[src/rtl/serial_addsub_pkg.sv]
// Shared definitions for the bit-serial add/subtract engine: FSM state
// encoding and operation-mode constants.
package serial_addsub_pkg;

  typedef enum logic [1:0] {
    IDLE = 2'd0,
    RUN  = 2'd1,
    DONE = 2'd2
  } state_t;

  localparam logic OP_ADD = 1'b0;
  localparam logic OP_SUB = 1'b1;

endpackage

[src/rtl/serial_addsub_full_adder.sv]
// One-bit full adder built from two half adders and an OR; the single
// arithmetic cell that the serial engine reuses every cycle.
module full_adder (
  input  logic a,
  input  logic b,
  input  logic cin,
  output logic s,
  output logic cout
);

  logic w_hs, w_hc, w_hc2;

  assign w_hs  = a ^ b;
  assign w_hc  = a & b;
  assign s     = w_hs ^ cin;
  assign w_hc2 = w_hs & cin;
  assign cout  = w_hc | w_hc2;

endmodule

[src/rtl/serial_addsub.sv]
// Bit-serial WIDTH-bit add/subtract: operands in over valid/ready, one result
// bit per enabled cycle LSB-first, sum and flags out over valid/ready.
module serial_addsub
  import serial_addsub_pkg::*;
#(
  parameter  int WIDTH = 8,
  localparam int CNT_W = $clog2(WIDTH)
) (
  input  logic             clk,
  input  logic             rst_n,
  input  logic             ena,
  input  logic             in_valid,
  output logic             in_ready,
  input  logic [WIDTH-1:0] a,
  input  logic [WIDTH-1:0] b,
  input  logic             sub,
  output logic             out_valid,
  input  logic             out_ready,
  output logic [WIDTH-1:0] sum,
  output logic             cout,
  output logic             ovf,
  output logic             zero
);

  state_t             r_state, w_state_nxt;
  logic [CNT_W-1:0]   r_cnt;
  logic               r_carry;
  logic [WIDTH-1:0]   r_sa, r_sb, r_sum;
  logic               r_cout, r_ovf, r_zero;

  logic               w_accept, w_last, w_fa_s, w_fa_c;
  logic [WIDTH-1:0]   w_sum_nxt;

  assign in_ready  = (r_state == IDLE) & ena;
  assign out_valid = (r_state == DONE);
  assign w_accept  = in_valid & in_ready;
  assign w_last    = (r_cnt == CNT_W'(WIDTH - 1));
  assign w_sum_nxt = {w_fa_s, r_sum[WIDTH-1:1]};

  full_adder u_fa (
    .a    (r_sa[0]),
    .b    (r_sb[0]),
    .cin  (r_carry),
    .s    (w_fa_s),
    .cout (w_fa_c)
  );

  always_ff @(posedge clk or negedge rst_n) begin
    if (!rst_n) r_state <= IDLE;
    else        r_state <= w_state_nxt;
  end

  always_comb begin
    w_state_nxt = r_state;
    case (r_state)
      IDLE:    if (w_accept)            w_state_nxt = RUN;
      RUN:     if (ena && w_last)       w_state_nxt = DONE;
      DONE:    if (ena && out_ready)    w_state_nxt = IDLE;
      default:                          w_state_nxt = IDLE;
    endcase
  end

  // Subtraction is A + ~B + 1: B is inverted on capture and the +1 enters
  // as the initial carry.
  always_ff @(posedge clk or negedge rst_n) begin
    if (!rst_n) begin
      r_cnt   <= '0;
      r_carry <= 1'b0;
      r_sa    <= '0;
      r_sb    <= '0;
      r_sum   <= '0;
      r_cout  <= 1'b0;
      r_ovf   <= 1'b0;
      r_zero  <= 1'b0;
    end else if (ena) begin
      case (r_state)
        IDLE: if (w_accept) begin
          r_sa    <= a;
          r_sb    <= (sub == OP_SUB) ? ~b : b;
          r_carry <= (sub == OP_SUB);
          r_cnt   <= '0;
          r_sum   <= '0;
        end
        RUN: begin
          r_sum   <= w_sum_nxt;
          r_sa    <= r_sa >> 1;
          r_sb    <= r_sb >> 1;
          r_carry <= w_fa_c;
          r_cnt   <= r_cnt + CNT_W'(1);
          if (w_last) begin
            r_ovf  <= r_carry ^ w_fa_c;
            r_cout <= w_fa_c;
            r_zero <= (w_sum_nxt == '0);
          end
        end
        default: ;
      endcase
    end
  end

  assign sum  = r_sum;
  assign cout = r_cout;
  assign ovf  = r_ovf;
  assign zero = r_zero;

endmodule

[config.mk]
export PLATFORM = ihp-sg13g2
export DESIGN_NAME = serial_addsub
export DESIGN_NICKNAME = d
export VERILOG_FILES = /design/src/rtl/serial_addsub_pkg.sv /design/src/rtl/serial_addsub_full_adder.sv /design/src/rtl/serial_addsub.sv
export SDC_FILE = /design/constraint.sdc
export NUM_CORES = 1
export LEC_CHECK = 0
export BUFFER_PORTS_ARGS = -buffer_cell sg13g2_buf_4
export CAP_MARGIN = 20
export CELL_PAD_IN_SITES_DETAIL_PLACEMENT = 0
export CELL_PAD_IN_SITES_GLOBAL_PLACEMENT = 1
export CORE_ASPECT_RATIO = 0.6
export CORE_UTILIZATION = 45
export DETAILED_ROUTE_END_ITERATION = 8
export GPL_TIMING_DRIVEN = 0
export MAX_ROUTING_LAYER = Metal4
export PLACE_DENSITY_LB_ADDON = 0.1
export SKIP_LAST_GASP = 1
export SLEW_MARGIN = 20
export SYNTH_ARGS = -nofsm -noshare
export SYNTH_HDL_FRONTEND = slang
export SYNTH_SLANG_ARGS = --single-unit
[constraint.sdc]
create_clock -name clk -period 2.75 [get_ports clk]
set_input_delay 0.55 -clock clk [delete_from_list [all_inputs] [get_ports clk]]
set_output_delay 0.55 -clock clk [all_outputs]
set_load 0.01 [all_outputs]
==> impl_results.md, run 1 <==
- Final critical delay including setup and external delays: 1.51 ns
- Number of max-fanout violations in the final report: 0
- Global route total overflow: 0
- Number of nets in the finished design: 243
- Via count of the first global-routing pass: 1481
- Post-Route Utilization: 0.591
- Area of the multi-input gates: 0.00117 mm2
- Final setup violating endpoints: 0
- Length of routed Metal3 wiring: 2.54 mm
- Maximum buffer depth of the clock tree: 2
- Most instantiated library cell after synthesis: sg13g2_dfrbpq_1
- Largest driver fanout on the critical path: 4
- Share of post-route cells with drive strength above 1: 0.248
- Worst VDD drop: 3.84 mV
- Die area: 0.0138 mm2
- Number of buffers created by CTS: 9
- Kind of path behind the tightest hold check: register to register
- Share of Yosys cell area claimed by the top area cell type: 0.541
- Period utilization: 0.549
- Aggregate global-route resource usage: 0.0860
- CP required: 2.20 ns
- Global placer's final weighted congestion: 0.596
- Gate Count Post-Synth: 163
- Clock tree root buffer cell: sg13g2_buf_4
- Number of buffers added to fix hold violations after cts: 0
- Post-synthesis average cell area: 18.3 um2
- Routed length per instance: 24.3 um
- Vertical extent of the die: 98.1 um
- Tapcell count: 0
- Relative slew slack: 0.906
- Warning count from the yosys run: 1
- Library cell appearing most often on the critical path: sg13g2_buf_4
- Initial DRT Pass Iterations: 4
- DRC viols: 0
- Area of the placeable core: 0.00633 mm2
- I/O pin count: 35
- Clock insertion delay at the later pin of the skew report: 0.23 ns
- Fin Clk Skew: 0.00674 ns
- Transition at the pin with the smallest max-transition slack: 0.235 ns
- Number of DRC markers after the initial detailed-route iteration: 69
- Area of the mapped netlist: 0.00299 mm2
- # diodes: 0
- Startpoint type of the worst setup path: input port
- Commonest cells post-synth: 33 x sg13g2_dfrbpq_1, 14 x sg13g2_nand2_1, 14 x sg13g2_nor2_1, 14 x sg13g2_o21ai_1
- Via count: 1339
- Total power divided by cell area: 481 mW/mm2
- Worst-case hold slack: 0.286 ns
- Post-route Metal2 wirelength: 2.87 mm
- Biggest cell delay along the critical path: 0.13 ns
- Width of the chip: 140 um
- Number of flip-flops and latches in the synthesized netlist: 33
- TritonCTS clock tree: done
- Setup fix buffers added after clock tree synthesis: 0
- Worst path arrival time: 0.96 ns
- Starting Density: 0.472
- Critical Path End Type: output pin
- Port bufs: 33
- Sum of Metal4 wire segment lengths after detailed routing: 78 um
- Clock-pin slew reported for the worst setup and hold paths after clock tree synthesis: 0.04 ns
- Wire length of the first global-routing pass: 9.21 mm
- Core Rows: 16
- Sum of negative setup slack: 0 ns
- Number of maximum-capacitance violations: 0
- Largest area contributor in the netlist: sg13g2_dfrbpq_1
- Synthesized netlist net count: 185
- Unrepaired setup endpoints after global routing: false
- Number of instances resized during post-cts repair: 0
- Leakage power total: 188 nW
- Worst Path Buf+Inv: 2
- Final Instance Count excl. Fillers: 226
- Post-Route WL: 5.49 mm
- Post-route antenna net violation count: 0
- Initial antenna violation count: 0
- F_max: 662 MHz
- Mean number of vias per cell: 5.92
- Kind of cell adding the most delay to the critical path: buffers and inverters
- Number of sinks driven by the clock tree: 33
- Number of cells after detailed placement: 210
- H-tree levels: 3
- Count of cell types in the netlist: 24
- Pin count of the biggest net entering global routing: 9
- Standard cell with the maximum stage delay on the critical path: sg13g2_buf_4
- Relative area change from synthesis to final layout: 25.1%
- Top cells by area, synth: sg13g2_dfrbpq_1 54%, sg13g2_mux2_1 7.3%, sg13g2_xnor2_1 4.9%
- Pins Over Slew Limit: 0
- Number of endpoints with negative hold slack in the final report: 0
- Proportion of synthesized chip area in sequential cells: 0.541
- Dpl hpwl: 4.28 mm
- Worst Setup Path Type: input port to output pin
- Total design power: 1.80 mW
- Critical Path, Cell by Cell: buf_4, nand2b_1, nor2_1, buf_4
- FF/Latch Area: 0.00162 mm2
- Fill cell count: 332
- Most used flip-flop cell after synthesis: sg13g2_dfrbpq_1
- Run status: completed
==> layout make-up <==
| cell class | instances | area share |
|---|---|---|
| Buffer | 10 | 0.0393 |
| Clock buffer | 9 | 0.0349 |
| Clock inverter | 7 | 0.0102 |
| Inverter | 11 | 0.0160 |
| Multi-Input combinational cell | 109 | 0.312 |
| Sequential cell | 33 | 0.432 |
| Timing Repair Buffer | 47 | 0.155 |
==> state kept, by name, summed over array words and instances, names as in the netlist <==
register and flops:
zero 1, cout 1, r_sb 8, r_sa 8, r_cnt 3, r_state 2, ovf 1, r_carry 1
sum 8
==> kinds of logic (layout without fill, tap and decap cells) <==
| group | count (synthesis) | after routing | synth area share |
|---|---|---|---|
| AND/OR/NAND/NOR | 45 | 45 | 0.129 |
| AO/OA/AOI/OAI | 42 | 42 | 0.140 |
| flip-flops | 33 | 33 | 0.541 |
| buffers and inverters | 21 | 84 | 0.0692 |
| multiplexers | 12 | 12 | 0.0728 |
| XOR/XNOR | 10 | 10 | 0.0486 |
==> per-stage QoR <==
step	setup WS (ns)	instance area [um2]
5_1_grt	1.20	3740
3_3_place_gp	1.25	3470
6_report	1.24	3740
3_5_place_dp	1.08	3570
2_1_floorplan	1.46	2990
4_1_cts	1.24	3740
==> report_power, final <==
part	internal, mW	total [mW]	switching, mW
clock network	0.127	0.249	0.122
logic	0.290	0.522	0.232
registers	0.926	1.03	0.103
total	1.34	1.80	0.456
==> routing by layer <==
metal   track usage  vias to the layer above  share of wire
Metal5            -                        -              0
Metal4      0.00106                        0          0.014
Metal3        0.103                       20           0.46
Metal2        0.148                      613           0.52
Metal1            -                      706              -
==> final timing paths <==
path                            start        to  slack [ns]  cells past startpoint
setup reg to reg           r_state[0]  r_cnt[2]        1.42                      8
hold reg to reg                   ovf       ovf        0.29                      2
setup / recovery                  ena  in_ready        1.24                      4
max in group asynchronous       rst_n   r_sa[0]        1.77                      3
hold / removal                    ovf       ovf        0.29                      2
min in group asynchronous       rst_n    sum[3]        0.67                      2
==> worst reg2reg max path: cells and delay by family, from the launching register on <==
family / cells / stage delay [ns]
buf+inv: 4 / 0.47
compound gates: 1 / 0.08
flops: 1 / 0.23
simple gates: 3 / 0.43
==> placed cells by master, fill, tap and decap left out, types with 4 or more instances in the layout <==
cell	n
sg13g2_a21o_1	5
sg13g2_nor3_1	4
sg13g2_xnor2_1	10
sg13g2_buf_1	14
sg13g2_mux2_1	12
sg13g2_dfrbpq_1	33
sg13g2_nand2_1	14
sg13g2_o21ai_1	14
sg13g2_a21oi_1	12
sg13g2_nor2_1	14
sg13g2_inv_1	18
sg13g2_buf_4	47
sg13g2_a22oi_1	11
(Power assumes the default switching activity.)
==> inputs of run 2 (changes only) <==
Settings changed: ABC_AREA set to 1, CORE_UTILIZATION 45 to 43.
Clock period 2.75 ns to 1.4 ns, I/O delays scaled along.
==> impl_results.md, run 2 <==
- Via count: 1422 (+6.2%)
- Post-Route Utilization: 0.551 (-0.0403)
- Wire length of the first global-routing pass: 9.56 mm (+3.8%)
- Worst Setup Path Type: register to register
- Worst path arrival time: 1.32 ns (+0.36 ns)
- Pins Over Slew Limit: 0 (unchanged)
- Initial DRT Pass Iterations: 4 (unchanged)
- Sum of negative setup slack: 0 ns (unchanged)
- Count of cell types in the netlist: 20 (-17%)
- Most used flip-flop cell after synthesis: sg13g2_dfrbpq_1
- Synthesized netlist net count: 231 (+25%)
- Number of maximum-capacitance violations: 0 (unchanged)
- Warning count from the yosys run: 1 (unchanged)
- Area of the mapped netlist: 0.00312 mm2 (+4.4%)
- Dpl hpwl: 4.45 mm (+3.8%)
- Number of buffers created by CTS: 9 (unchanged)
- F_max: 820 MHz
- Number of DRC markers after the initial detailed-route iteration: 40 (-42%)
- Number of instances resized during post-cts repair: 0 (unchanged)
- Area of the placeable core: 0.00703 mm2 (+11%)
- Startpoint type of the worst setup path: register
- Final Instance Count excl. Fillers: 272 (+20%)
- I/O pin count: 35 (unchanged)
- Critical Path End Type: register
- Clock insertion delay at the later pin of the skew report: 0.22 ns (about the same)
- Kind of path behind the tightest hold check: input port to register
- Total power divided by cell area: 944 mW/mm2 (+96%)
- Tapcell count: 0 (unchanged)
- Relative slew slack: 0.905 (-0.000925)
- Number of flip-flops and latches in the synthesized netlist: 33 (unchanged)
- Die area: 0.0146 mm2 (+6.4%)
- Clock tree root buffer cell: sg13g2_buf_4
- # diodes: 0 (unchanged)
- Run status: completed
- Width of the chip: 145 um (+3.4%)
- Final setup slack of the worst path: 0.180 ns (-1.06 ns)
- Total design power: 3.66 mW (+100%)
- DRC viols: 0 (unchanged)
- TritonCTS clock tree: done
- Commonest cells post-synth: 73 x sg13g2_nand2_1, 34 x sg13g2_o21ai_1, 33 x sg13g2_dfrbpq_1, 18 x sg13g2_inv_1, 10 x sg13g2_nor2_1
- Aggregate global-route resource usage: 0.0804 (-0.00558)
- Number of cells after detailed placement: 256 (+22%)
- Largest driver fanout on the critical path: 8 (+4)
- Fin Clk Skew: 0.00676 ns (+0.0000195 ns)
- Relative area change from synthesis to final layout: 24.1%
- Maximum buffer depth of the clock tree: 2 (unchanged)
- Leading cell type in the layout, fill and taps excluded: sg13g2_nand2_1
- Depth of the worst register-to-register path: 9 (+1)
- Number of max-fanout violations in the final report: 0 (unchanged)
- Number of endpoints with negative hold slack in the final report: 0 (unchanged)
- Post-synthesis average cell area: 14.9 um2 (-19%)
- Via count of the first global-routing pass: 1625 (+9.7%)
- Proportion of synthesized chip area in sequential cells: 0.518 (-0.0227)
- Mean number of vias per cell: 5.23 (-12%)
- Clock-pin slew reported for the worst setup and hold paths after clock tree synthesis: 0.04 ns (about the same)
- Setup Slack @ Placement: 0.0439 ns (-1.03 ns)
- Port bufs: 33 (unchanged)
- Fill cell count: 425 (+28%)
- Global placer's final weighted congestion: 0.606 (+1.6%)
- Vertical extent of the die: 101 um (+2.9%)
- Worst VDD drop: 27.9 mV (+630%)
- Routed length per instance: 21.1 um (-13%)
- Final critical delay including setup and external delays: 1.22 ns
- Global route total overflow: 0 (unchanged)
- Share of post-route cells with drive strength above 1: 0.217 (-0.0309)
- Pin count of the biggest net entering global routing: 9 (unchanged)
- Number of nets in the finished design: 289 (+19%)
- Final setup violating endpoints: 0 (unchanged)
- Number of sinks driven by the clock tree: 33 (unchanged)
- Top cells by area, synth: sg13g2_dfrbpq_1 52%, sg13g2_nand2_1 17%, sg13g2_o21ai_1 9.9%
- Leakage power total: 217 nW (+15%)
- Starting Density: 0.444 (-0.0287)
- Hold path cells: 3 (+1)
- Unrepaired setup endpoints after global routing: false
- Setup fix buffers added after clock tree synthesis: 0 (unchanged)
- Post-route antenna net violation count: 0 (unchanged)
- Transition at the pin with the smallest max-transition slack: 0.237 ns (+0.00232 ns)
- Largest area contributor in the netlist: sg13g2_dfrbpq_1
- Initial antenna violation count: 0 (unchanged)
- Commonest cells after routing, fill and taps aside: 73 x sg13g2_nand2_1, 43 x sg13g2_buf_4, 34 x sg13g2_o21ai_1
- CP required: 1.50 ns (-0.70 ns)
- Number of buffers added to fix hold violations after cts: 0 (unchanged)
- H-tree levels: 3 (unchanged)
- Gate Count Post-Synth: 209 (+28%)
- Post-Route WL: 5.75 mm (+4.7%)
- Core Rows: 17 (+1)
- Most instantiated library cell after synthesis: sg13g2_nand2_1
- Period utilization: 0.872
- Share of Yosys cell area claimed by the top area cell type: 0.518 (-0.0227)
run 2: cell count changes in the layout (fill, tap and decap cells not counted), moves of 4 or more:
cell,before,now
sg13g2_mux2_1,12,0
sg13g2_a21oi_1,12,4
sg13g2_nand2_1,14,73
sg13g2_nor2_1,14,10
sg13g2_o21ai_1,14,34
sg13g2_buf_4,47,43
sg13g2_a22oi_1,11,0
sg13g2_a21o_1,5,0
sg13g2_nand2b_1,1,7
sg13g2_inv_1,18,25
run 2: per-layer routing:
metal | wire, um | vias to the layer above | track usage
Metal1 | - | 805 | -
Metal2 | 2750 | 611 | 0.124
Metal3 | 2980 | 6 | 0.108
Metal4 | 12 | 0 | 0
Metal5 | 0 | - | -
run 2: cells by family (layout without fill, tap and decap cells):
family | count (synthesis) | in the layout | synth area share
simple gates | 101 | 101 | 0.251
compound gates | 38 | 38 | 0.110
flops | 33 | 33 | 0.518
buf+inv | 29 | 92 | 0.0831
xor+xnor | 8 | 8 | 0.0372
run 2: power breakdown:
group          total (mW)  internal, mW  switching [mW]
Combinational        1.15         0.534           0.615
Clock               0.492         0.250           0.241
Sequential           2.02          1.84           0.171
Total                3.66          2.63            1.03
run 2: worst max-delay path: stages (launching register included):
cell and delay, ns:
sg13g2_dfrbpq_1 0.24, sg13g2_nor2_1 0.11, sg13g2_nand2_1 0.08, sg13g2_nand2_2 0.06
sg13g2_buf_8 0.08, sg13g2_buf_2 0.13, sg13g2_buf_8 0.10, sg13g2_buf_1 0.17
sg13g2_nand2_1 0.09, sg13g2_o21ai_1 0.04
run 2: cell type report:
type	instances	area [um2]	share of cell area
Inverter	21	123	0.0319
Buffer	8	136	0.0351
Multi-Input combinational cell	147	1240	0.321
Clock inverter	7	38.1	0.00984
Timing Repair Buffer	47	582	0.150
Sequential cell	33	1620	0.418
Clock buffer	9	131	0.0337
run 2: worst paths after layout:
path | from | to | slack (ns)
max | r_state[0] | r_sa[6] | 0.18
min | a[7] | r_sa[7] | 0.24
max reg2reg | r_state[0] | r_sa[6] | 0.18
min reg2reg | cout | cout | 0.29
max in group asynchronous | rst_n | r_state[1] | 0.43
min in group asynchronous | rst_n | sum[2] | 0.40
run 2: stage by stage:
stage / hold WS, ns / area (um2)
6_report: 0.240 / 3870
4_1_cts: 0.227 / 3870
3_5_place_dp: 0.284 / 3700
5_1_grt: 0.230 / 3870
2_1_floorplan: 0.268 / 3120
3_3_place_gp: 0.281 / 3600
==> inputs of run 3 (changes only) <==
Settings changed: PLACE_DENSITY set to 0.83, PLACE_DENSITY_LB_ADDON 0.1 to not set.
==> impl_results.md, run 3 (synthesis gave the netlist of run 2 again) <==
- Post-route antenna net violation count: 0 (unchanged)
- Share of post-route cells with drive strength above 1: 0.217 (unchanged)
- Setup Slack @ Placement: 0.0146 ns (-0.0293 ns)
- Kind of cell adding the most delay to the critical path: buffers and inverters
- F_max: 812 MHz (-0.90%)
- Setup fix buffers added after clock tree synthesis: 0 (unchanged)
- Port bufs: 33 (unchanged)
- DRC viols: 0 (unchanged)
- Final instance area: 0.00387 mm2 (unchanged)
- Vertical extent of the die: 101 um (unchanged)
- Worst Path Buf+Inv: 4 (unchanged)
- Kind of path behind the tightest hold check: input port to register
- Area after DPL: 0.00370 mm2 (unchanged)
- Sum of negative setup slack: 0 ns (unchanged)
- Number of instances resized during post-cts repair: 0 (unchanged)
- Critical Path, Cell by Cell: nor2_1, nand2_1, nand2_2, buf_8, buf_2, buf_8, buf_1, nand2_1, o21ai_1
- I/O pin count: 35 (unchanged)
- Tapcell count: 0 (unchanged)
- Number of buffers added to fix hold violations after cts: 0 (unchanged)
- Relative area change from synthesis to final layout: 24.1% (unchanged)
- Number of endpoints with negative hold slack in the final report: 0 (unchanged)
- Number of maximum-capacitance violations: 0 (unchanged)
- # diodes: 0 (unchanged)
- Largest driver fanout on the critical path: 8 (unchanged)
- Core Rows: 17 (unchanged)
- Number of nets in the finished design: 289 (unchanged)
- Launch instance of the worst min-delay path: a[7]
- Post-Route WL: 5.84 mm (+1.5%)
- Clock insertion delay at the later pin of the skew report: 0.22 ns (about the same)
- Global route total overflow: 0 (unchanged)
- Global placer's final weighted congestion: 0.603 (-0.43%)
- Via count: 1427 (+0.35%)
- Post-Route Utilization: 0.551 (unchanged)
- Clock tree root buffer cell: sg13g2_buf_4
- Maximum buffer depth of the clock tree: 2 (unchanged)
- Fin Clk Skew: 0.00196 ns (-0.00480 ns)
- Initial antenna violation count: 0 (unchanged)
- Final setup slack of the worst path: 0.169 ns (-0.0110 ns)
- Mean number of vias per cell: 5.25 (+0.35%)
- Via count of the first global-routing pass: 1533 (-5.7%)
- Leakage power total: 220 nW (+1.6%)
- Startpoint type of the worst setup path: register
- CP required: 1.49 ns (about the same)
- Standard cell with the maximum stage delay on the critical path: sg13g2_dfrbpq_1
- Final setup violating endpoints: 0 (unchanged)
- Aggregate global-route resource usage: 0.0810 (+0.000566)
- Biggest cell delay along the critical path: 0.23 ns (about the same)
- Starting Density: 0.444 (unchanged)
- Transition at the pin with the smallest max-transition slack: 0.247 ns (+0.00971 ns)
- Routed length per instance: 21.5 um (+1.5%)
- Number of buffers created by CTS: 9 (unchanged)
- Critical Path End Type: register
- Wire length of the first global-routing pass: 9.57 mm (about the same)
- Total power divided by cell area: 942 mW/mm2 (-0.24%)
- Die area: 0.0146 mm2 (unchanged)
- Period utilization: 0.879 (+0.00788)
- Reg2Reg Launch Point: r_state[0]
- Worst Setup Path Type: register to register
- Worst path arrival time: 1.33 ns (about the same)
- Area of the placeable core: 0.00703 mm2 (unchanged)
- TritonCTS clock tree: done
- Crit. Startpoint: r_state[0]
- Pins Over Slew Limit: 0 (unchanged)
- Run status: completed
- Unrepaired setup endpoints after global routing: false
- Clock-pin slew reported for the worst setup and hold paths after clock tree synthesis: 0.04 ns (about the same)
- Initial DRT Pass Iterations: 5 (+1)
- Number of DRC markers after the initial detailed-route iteration: 48 (+20%)
- Final critical delay including setup and external delays: 1.23 ns (+0.0110 ns)
- Worst VDD drop: 14.3 mV (-49%)
- Number of sinks driven by the clock tree: 33 (unchanged)
- Commonest cells after routing, fill and taps aside: 73 x sg13g2_nand2_1, 43 x sg13g2_buf_4, 34 x sg13g2_o21ai_1
- Pin count of the biggest net entering global routing: 9 (unchanged)
- Dpl hpwl: 4.52 mm (+1.7%)
- H-tree levels: 3 (unchanged)
- Relative slew slack: 0.901 (-0.00387)
- Number of max-fanout violations in the final report: 0 (unchanged)
- Leading cell type in the layout, fill and taps excluded: sg13g2_nand2_1
- Width of the chip: 145 um (unchanged)
-- run 3: worst paths after layout --
path                                end  slack, ns  depth (start not counted)
worst max-delay path            r_sa[6]       0.17                          9
worst min-delay path            r_sa[7]       0.24                          3
worst max register to register  r_sa[6]       0.17                          9
worst min register to register     cout       0.29                          2
max in group asynchronous           ovf       0.65                          3
min in group asynchronous        sum[0]       0.44                          2
-- run 3: report_power, final --
part           internal (mW)  switching (mW)
clock                  0.250           0.230
sequential              1.84           0.176
combinational          0.534           0.612
-- run 3: cell type report --
cell class              count  area, um2
flip-flops and latches     33       1620
repair buffers             47        582
inverters                  21        123
multi-input cells         147       1240
plain buffers               8        136
clock buffers               9        131
fillers                   403       3160
clock inverters             7       38.1
-- run 3: worst reg2reg max path, stage delays in order (launching register included) --
cell and delay (ns):
sg13g2_dfrbpq_1 0.23, sg13g2_nor2_1 0.11, sg13g2_nand2_1 0.08, sg13g2_nand2_2 0.06, sg13g2_buf_8 0.08, sg13g2_buf_2 0.13, sg13g2_buf_8 0.10, sg13g2_buf_1 0.17
sg13g2_nand2_1 0.10, sg13g2_o21ai_1 0.04
-- run 3: per-stage QoR --
| stage | cells | power [mW] | hold WS, ns |
|---|---|---|---|
| floorplan | 209 | 2.74 | 0.268 |
| finish | 272 | 3.65 | 0.241 |
| global placement | 242 | 3.13 | 0.280 |
| detailed placement | 256 | 3.19 | 0.284 |
| global route | 272 | 3.89 | 0.218 |
| CTS | 272 | 3.68 | 0.230 |
-- run 3: layer usage --
layer	wire length, um	vias to the layer above	track usage
Metal3	2900	8	0.107
Metal1	-	802	-
Metal2	2890	617	0.128
Metal5	0	-	-
Metal4	51	0	0
